### src/rtl/riscv_cpu_pkg.sv
// riscv_cpu_pkg
// Shared constants and types for the core's data-memory path.
//   DATA_WIDTH    : data bus width (32 only)
//   dmem_state_e  : data_mem_adapter FSM states (IDLE, read-modify-write write phase)
package riscv_cpu_pkg;

    localparam int DATA_WIDTH = 32;

    typedef enum logic {
        DMEM_IDLE   = 1'b0,
        DMEM_RMW_WR = 1'b1
    } dmem_state_e;

endpackage

### src/rtl/dmem_byte_merge.sv
// dmem_byte_merge
// Combinational byte-lane merge used by the read-modify-write path of
// data_mem_adapter. Only present when DATA_MEM_RMW_EN is defined.
// Ports:
//   old_word_i : word read back from the SRAM
//   new_word_i : lane-aligned store data
//   be_i       : byte enables of the store (1 = take new byte)
//   merged_o   : word to write back
`ifdef DATA_MEM_RMW_EN
module dmem_byte_merge
    import riscv_cpu_pkg::*;
(
    input  logic [DATA_WIDTH-1:0] old_word_i,
    input  logic [DATA_WIDTH-1:0] new_word_i,
    input  logic [3:0]            be_i,
    output logic [DATA_WIDTH-1:0] merged_o
);

    generate
        for (genvar gi = 0; gi < 4; gi++) begin : g_lane
            assign merged_o[8*gi +: 8] = be_i[gi] ? new_word_i[8*gi +: 8]
                                                  : old_word_i[8*gi +: 8];
        end
    endgenerate

endmodule
`endif

### src/rtl/data_mem_adapter.sv
// data_mem_adapter
// Bridges the load/store unit's req/gnt/rvalid data interface to a
// single-port synchronous SRAM with one-cycle read latency.
// Configuration macro: DATA_MEM_RMW_EN
//   defined   : SRAM has no byte enables; sub-word stores are done as a
//               read (grant cycle) followed by a merged full-word write.
//   undefined : SRAM byte enables are driven from data_be_i; every store
//               completes in a single cycle.
// Ports:
//   clk_i, rst_ni                : clock, asynchronous active-low reset
//   data_req_i / data_gnt_o      : request / combinational grant
//   data_rvalid_o / data_err_o   : registered response valid / range error
//   data_addr_i, data_we_i, data_be_i, data_wdata_i : request payload
//   data_rdata_o                 : load data (0 unless in-range load response)
//   sram_req_o, sram_we_o, sram_addr_o, sram_be_o, sram_wdata_o : SRAM command
//   sram_rdata_i                 : SRAM read data, valid the cycle after a read
module data_mem_adapter
    import riscv_cpu_pkg::*;
#(
    parameter int ADDR_WIDTH = 12
) (
    input  logic                  clk_i,
    input  logic                  rst_ni,
    input  logic                  data_req_i,
    output logic                  data_gnt_o,
    output logic                  data_rvalid_o,
    output logic                  data_err_o,
    input  logic [31:0]           data_addr_i,
    input  logic                  data_we_i,
    input  logic [3:0]            data_be_i,
    input  logic [DATA_WIDTH-1:0] data_wdata_i,
    output logic [DATA_WIDTH-1:0] data_rdata_o,
    output logic                  sram_req_o,
    output logic                  sram_we_o,
    output logic [ADDR_WIDTH-1:0] sram_addr_o,
    output logic [3:0]            sram_be_o,
    output logic [DATA_WIDTH-1:0] sram_wdata_o,
    input  logic [DATA_WIDTH-1:0] sram_rdata_i
);

    // Byte-offset bits are meaningless for word accesses.
    logic unused_addr_bits;
    assign unused_addr_bits = ^data_addr_i[1:0];

    logic                  in_range;
    logic [ADDR_WIDTH-1:0] word_addr;
    logic                  be_full;
    logic                  be_empty;
    logic                  idle;
    logic                  rmw_start;
    logic                  rmw_wr;

    assign in_range  = ~|data_addr_i[31:ADDR_WIDTH+2];
    assign word_addr = data_addr_i[ADDR_WIDTH+1:2];
    assign be_full   = (data_be_i == 4'hF);
    assign be_empty  = (data_be_i == 4'h0);

`ifdef DATA_MEM_RMW_EN
    dmem_state_e           state_q, state_d;
    logic [ADDR_WIDTH-1:0] addr_q;
    logic [3:0]            be_q;
    logic [DATA_WIDTH-1:0] wdata_q;
    logic [DATA_WIDTH-1:0] merged;

    dmem_byte_merge u_merge (
        .old_word_i (sram_rdata_i),
        .new_word_i (wdata_q),
        .be_i       (be_q),
        .merged_o   (merged)
    );

    assign idle    = (state_q == DMEM_IDLE);
    assign rmw_wr  = (state_q == DMEM_RMW_WR);
    assign state_d = rmw_start ? DMEM_RMW_WR : DMEM_IDLE;

    always_ff @(posedge clk_i or negedge rst_ni) begin
        if (!rst_ni) begin
            state_q <= DMEM_IDLE;
            addr_q  <= '0;
            be_q    <= '0;
            wdata_q <= '0;
        end else begin
            state_q <= state_d;
            if (rmw_start) begin
                addr_q  <= word_addr;
                be_q    <= data_be_i;
                wdata_q <= data_wdata_i;
            end
        end
    end
`else
    assign idle   = 1'b1;
    assign rmw_wr = 1'b0;
`endif

    // Grant depends only on request, reset and registered state, never on
    // sram_rdata_i.
    assign data_gnt_o = data_req_i & rst_ni & idle;

    always_comb begin
        sram_req_o   = 1'b0;
        sram_we_o    = 1'b0;
        sram_addr_o  = word_addr;
        sram_be_o    = 4'hF;
        sram_wdata_o = data_wdata_i;
        rmw_start    = 1'b0;
        if (data_gnt_o && in_range) begin
            if (!data_we_i) begin
                sram_req_o = 1'b1;
            end else if (!be_empty) begin
`ifdef DATA_MEM_RMW_EN
                sram_req_o = 1'b1;
                if (be_full) begin
                    sram_we_o = 1'b1;
                end else begin
                    // Read the old word now; write the merge next cycle.
                    rmw_start = 1'b1;
                end
`else
                sram_req_o = 1'b1;
                sram_we_o  = 1'b1;
                sram_be_o  = be_full ? 4'hF : data_be_i;
`endif
            end
        end
`ifdef DATA_MEM_RMW_EN
        if (rmw_wr) begin
            sram_req_o   = 1'b1;
            sram_we_o    = 1'b1;
            sram_addr_o  = addr_q;
            sram_wdata_o = merged;
        end
`endif
    end

    // Response registers. An RMW store responds from its write phase.
    logic rvalid_q, rvalid_d;
    logic err_q, err_d;
    logic resp_is_load_q, resp_is_load_d;

    assign rvalid_d       = (data_gnt_o & ~rmw_start) | rmw_wr;
    assign err_d          = data_gnt_o & ~in_range;
    assign resp_is_load_d = data_gnt_o & ~data_we_i & in_range;

    always_ff @(posedge clk_i or negedge rst_ni) begin
        if (!rst_ni) begin
            rvalid_q       <= 1'b0;
            err_q          <= 1'b0;
            resp_is_load_q <= 1'b0;
        end else begin
            rvalid_q       <= rvalid_d;
            err_q          <= err_d;
            resp_is_load_q <= resp_is_load_d;
        end
    end

    assign data_rvalid_o = rvalid_q;
    assign data_err_o    = err_q;
    assign data_rdata_o  = (rvalid_q & resp_is_load_q) ? sram_rdata_i : '0;

endmodule
### config.mk
export PLATFORM = ihp-sg13g2
export DESIGN_NAME = data_mem_adapter
export DESIGN_NICKNAME = d
export VERILOG_FILES = /design/src/rtl/riscv_cpu_pkg.sv /design/src/rtl/dmem_byte_merge.sv /design/src/rtl/data_mem_adapter.sv
export SDC_FILE = /design/constraint.sdc
export NUM_CORES = 1
export LEC_CHECK = 0
export BUFFER_PORTS_ARGS = -buffer_cell sg13g2_buf_1
export CORE_UTILIZATION = 21
export DETAILED_ROUTE_END_ITERATION = 6
export HOLD_SLACK_MARGIN = 0.08
export MAX_ROUTING_LAYER = Metal4
export PLACE_DENSITY = 0.77
export SLEW_MARGIN = 40
export SYNTH_ARGS = -nofsm -noshare
export SYNTH_HDL_FRONTEND = slang
export SYNTH_HIERARCHICAL = 1
export SYNTH_SLANG_ARGS = --single-unit
### constraint.sdc
create_clock -name clk_i -period 0.8 [get_ports clk_i]
set_clock_uncertainty 0.1 [all_clocks]
set_input_delay 0 -clock clk_i [delete_from_list [all_inputs] [get_ports clk_i]]
set_output_delay 0 -clock clk_i [all_outputs]
set_load 0.02 [all_outputs]
==> reports/summary.txt, run 1 <==
DR vias/cell -> 4.81
CTS tree -> built
crit-path max FO -> 7
Crit Path Class -> reg -> out
sequential area share after synthesis -> 13.5%
worst path cell trace -> and2_2, buf_2, and2_1, buf_2
IO Count -> 189
final wirelength -> 7590 um
Area growth syn-to-layout -> 151%
register bit total from synthesis -> 3
Crit-path slowest cell -> dfrbpq_1
fin worst setup slack -> -105 ps
DIE WIDTH -> 107 um
Pwr per Cell Area -> 266 mW/mm^2
crit-path most repeated cell -> buf_2
vias in the first global route -> 1076
CORE AREA -> 0.00487 mm^2
Tap Count -> 0
diode count -> 0
status -> complete, but fails checks
Net count, final -> 331
Worst path max stage delay -> 180 ps
Worst setup SP type -> flip-flop
grt ovf -> 0
hold-critical path depth -> 4
Max Freq -> 1.10 GHz
failing checks -> setup timing
period utilization -> 113%
Max VDD drop -> 3.51 mV
library cells used by synthesis -> 15
all-layer global routing usage -> 11.3%
Hold Fails Final Rpt -> 0
first-pass GRT wire length -> 9610 um
hold path startpoint -> data_addr_i[30]
syn_area_per_cell -> 10.0 um^2
vias -> 1087
top area cells in the synthesized netlist -> buf_1, and2_1, dfrbpq_1, nor4_2, and3_1
xor/xnor share of the synthesized area -> 0%
Die Area -> 0.0115 mm^2
setup total negative slack -> -2980 ps
post-synthesis simple-gate area fraction -> 49.3%
largest family of logic cells by synthesized area -> simple AND/OR/NAND/NOR gates
Detailed Place HPWL -> 3860 um
max-fanout violation count -> 0
largest net degree at the start of global routing -> 9
multiplexer area fraction after synthesis -> 0%
synthesized area -> 0.00109 mm^2
Rel. slew slack -> 91.9%
Synth Warn # -> 3
largest area contributor in the synthesized netlist -> buf_1
H-tree depth -> 1
CP Data Required Time -> 700 ps
worst min-delay path category -> in -> reg
antenna violations before repair -> 0
share of the synthesized area in the top cell type -> 31.3%
footprint of the multi-input gates -> 561 um^2
fin util -> 56.2%
Clock Sinks -> 3
clock root cell -> buf_4
unrepaired setup endpoints after global routing -> yes
Leak -> 168 nW
most frequent cells in the layout -> buf_1, dlygate4sd3_1, and2_1
row cnt -> 18
CTS Hold Buffers Added -> 48
Hold Crit Endpoint -> resp_is_load_q$_DFF_PN0_
flip-flop and latch area -> 147 um^2
Cells after Synth -> 109
min cycle time layout -> 905 ps
most common cell after layout, fill and taps aside -> buf_1
FILL cells -> 276
share of post-route cells with drive strength above 1 -> 25.7%
CTS Buf Count -> 3
Least-Margin Pin Slew -> 204 ps
Reg clk slew, reported paths -> 30 ps
endpoint class of the critical path -> primary output
gp weighted congestion -> 0.716
die extent in y -> 107 um
post-synthesis compound-gate area fraction -> 0.832%
Max Root-Sink Buffers -> 2
per-cell routed wire length -> 33.6 um
max cap viols -> 0
drt pass-1 iters -> 4
IO buf count -> 98
Final setup viols -> 38
Antenna Nets Post-Route -> 0
Starting Density -> 22.4%
Tot Pwr -> 0.727 mW
Iter 0 DRT Violations -> 29
DRC viols -> 0
Syn Nets -> 213
CP arrival -> 810 ps
max-slew violation count -> 0
[worst max-delay path by stage]
stage                            startpoint              end  slack [ps]
floorplan           data_rvalid_o$_DFF_PN0_  data_rdata_o[0]          50
global placement            data_addr_i[15]        sram_we_o         -60
detailed placement          data_addr_i[21]     sram_be_o[0]         -80
CTS                 data_rvalid_o$_DFF_PN0_  data_rdata_o[0]        -130
global route        data_rvalid_o$_DFF_PN0_  data_rdata_o[6]        -170
finish              data_rvalid_o$_DFF_PN0_  data_rdata_o[0]        -110
[layer usage]
layer / routed length, um / GRT usage (%) / share of wire (%)
Metal5: 0 / - / 0
Metal3: 2620 / 10.2 / 35
Metal2: 4840 / 23.9 / 64
Metal4: 131 / 0 / 1.7
[power by group]
part / switching (mW) / internal, mW
Clock: 0.0506 / 0.140
Sequential: 0.000917 / 0.208
Combinational: 0.147 / 0.181
Total: 0.198 / 0.529
[timing repair]
item                       CTS  global route
hold endpoints to repair    50             1
gates cloned                 0             0
setup buffers                2             1
resized for setup           59             9
setup endpoints to repair   38            38
pin swaps                   16            10
[sequential cells by signal, indices dropped and copies added, names as in the netlist]
| register | flops |
|---|---|
| data_err_o | 1 |
| data_rvalid_o | 1 |
| resp_is_load_q | 1 |
[per-stage QoR]
stage	instance area (um^2)	instances	setup slack [ps]	hold slack (ps)
floorplan	1090	109	48.8	-8.60
global placement	1530	171	-55.1	-99.9
detailed placement	1530	171	-82.1	-99.9
CTS	2670	225	-127	56.1
global route	2730	226	-165	70.8
finish	2730	226	-105	66.8
[layout make-up]
cell class	instances	area share, %
repair buffers	161	71.1
multi-input cells	52	20.5
flip-flops and latches	3	5.38
clock buffers	3	1.59
inverters	6	1.20
clock inverters	1	0.199
[cell usage after synthesis]
cell	instances
buf_1	47
and2_1	33
inv_1	6
and3_1	4
nand4_1	4
dfrbpq_1	3
nor4_2	3
nand2_1	2
a21oi_1	1
and4_1	1
buf_8	1
nor2_1	1
nor3_2	1
nor4_1	1
or4_1	1
[cell families (layout without fill, tap and decap cells)]
| kind of cell | after synthesis | in the layout |
|---|---|---|
| and+or+nand+nor | 51 | 51 |
| DFF | 3 | 3 |
| AOI/OAI and AO/OA | 1 | 1 |
| buffers and inverters | 54 | 171 |
[worst max-delay path, delay by kind of cell (launching register included)]
family	cells	cell delay (ps)
buf+inv	2	220
flops	1	180
simple gates	2	260
(Power assumes the default switching activity.)
==> inputs of run 2 (changes only) <==
SKIP_CTS_REPAIR_TIMING = 1   (was unset)
==> run 2 against run 1 <==
  * The run still ends with setup timing unresolved
  * Clock power hardly changed
  * Fmax is 0.67% lower
  * Setup slack got worse by 6.2 ps
  * Flip-flop and latch count did not move
  * Combinational power about the same
  * First-iteration DRC count is 48% higher
  * Critical path depth unchanged
  * Clock-buffer cell count unchanged
  * Utilization shrank 1.2 points
  * Cell count increased by 0.44%
  * Hold slack improved by 25 ps
  * Global-route usage shrank 4.7 points
==> reports/summary.txt, run 2 (same netlist as run 1, synthesis figures left out) <==
status -> complete, but fails checks
failing checks -> setup timing
max cap viols -> 0
CORE AREA -> 0.00487 mm^2
H-tree depth -> 1
DR vias/cell -> 4.73
design area -> 0.00268 mm^2
Max VDD drop -> 1.56 mV
IO Count -> 189
crit-path max FO -> 7
Sequential Power Share -> 28.6%
switching power -> 0.198 mW
DIE WIDTH -> 107 um
FILL cells -> 284
crit-path most repeated cell -> buf_2
Crit Path Class -> reg -> out
Final setup viols -> 39
max-slew violation count -> 0
Iter 0 DRT Violations -> 43
Max Freq -> 1.10 GHz
drt pass-1 iters -> 4
row cnt -> 18
period utilization -> 114%
Pint -> 0.532 mW
share of post-route cells with drive strength above 1 -> 24.2%
Rel. slew slack -> 92.1%
WP buf/inv -> 2
grt ovf -> 0
fin util -> 55.0%
Comb power frac -> 45.2%
fin worst setup slack -> -111 ps
Starting Density -> 22.4%
CP arrival -> 810 ps
CTS Buf Count -> 3
delay-heaviest family, CP -> simple AND/OR/NAND/NOR gates
CTS tree -> built
Hold Fails Final Rpt -> 0
per-cell routed wire length -> 32.0 um
Detailed Place HPWL -> 3860 um
Leak -> 168 nW
first-pass GRT wire length -> 5780 um
most common cell after layout, fill and taps aside -> buf_1
Crit-path slowest cell -> dfrbpq_1
Worst setup SP type -> flip-flop
final wirelength -> 7270 um
Pwr per Cell Area -> 273 mW/mm^2
max-fanout violation count -> 0
Worst path max stage delay -> 180 ps
clock root cell -> buf_4
antenna violations before repair -> 0
Clock Sinks -> 3
Least-Margin Pin Slew -> 199 ps
Tap Count -> 0
CP Data Required Time -> 700 ps
diode count -> 0
most frequent cells in the layout -> buf_1, dlygate4sd3_1, and2_1, buf_2, buf_8
Antenna Nets Post-Route -> 0
Max Root-Sink Buffers -> 2
vias -> 1073
endpoint class of the critical path -> primary output
all-layer global routing usage -> 6.53%
IO buf count -> 98
Clock Power Share -> 26.2%
worst path cell trace -> and2_2, buf_2, and2_1, buf_2
Sw Share -> 27.1%
vias in the first global route -> 838
Area growth syn-to-layout -> 145%
largest net degree at the start of global routing -> 9
unrepaired setup endpoints after global routing -> yes
Die Area -> 0.0115 mm^2
dpl cell area -> 0.00153 mm^2
worst hold margin -> 92.2 ps
DRC viols -> 0
worst min-delay path category -> in -> reg
Reg clk slew, reported paths -> 30 ps
die extent in y -> 107 um
min cycle time layout -> 911 ps
Net count, final -> 332
gp weighted congestion -> 0.716
[run 2: cell types whose count changed in the layout (fill, tap and decap cells not counted)]
cell	before	now
and2_1	26	32
and2_2	7	1
buf_1	70	68
buf_2	25	32
buf_8	18	14
[run 2: metal layers]
layer,wire length [um],global-route usage (%),up-vias
Metal5,0,-,-
Metal2,4640,10.4,509
Metal4,68,0,0
Metal1,-,-,540
Metal3,2560,8.57,24
[run 2: path summary, 6_finish.rpt]
| check | start | slack, ps | to | cells after the start |
|---|---|---|---|---|
| max in group asynchronous | rst_ni | 160 | data_err_o$_DFF_PN0_ | 3 |
| min | data_addr_i[24] | 90 | data_err_o$_DFF_PN0_ | 5 |
| max | data_rvalid_o$_DFF_PN0_ | -110 | data_rdata_o[0] | 4 |
| min in group asynchronous | rst_ni | 420 | resp_is_load_q$_DFF_PN0_ | 3 |
[run 2: through the flow]
stage               instances  TNS, ps  setup WS [ps]  total power [mW]
global placement          171     -793          -55.1             0.302
detailed placement        171    -1070          -82.1             0.304
finish                    227    -3190           -111             0.730
CTS                       175    -6290           -232             0.498
floorplan                 109        0           48.8             0.339
global route              227    -5300           -172             0.764
[run 2: area by class of cell]
cell class	count	area (um^2)	area share (%)
timing repair buffer	162	1900	70.9
multi-input combinational	52	550	20.5
sequential	3	147	5.49
clock buffer	3	43.5	1.63
inverter	6	32.7	1.22
clock inverter	1	5.44	0.203
[run 2: power by group through the flow]
| stage | logic [mW] | clock network [mW] | registers (mW) |
|---|---|---|---|
| after floorplan | 0.126 | 0 | 0.213 |
| after global placement | 0.0920 | 0 | 0.210 |
| after detailed placement | 0.0940 | 0 | 0.210 |
| after CTS | 0.0944 | 0.195 | 0.209 |
| after global routing | 0.347 | 0.208 | 0.209 |
| final | 0.330 | 0.191 | 0.209 |
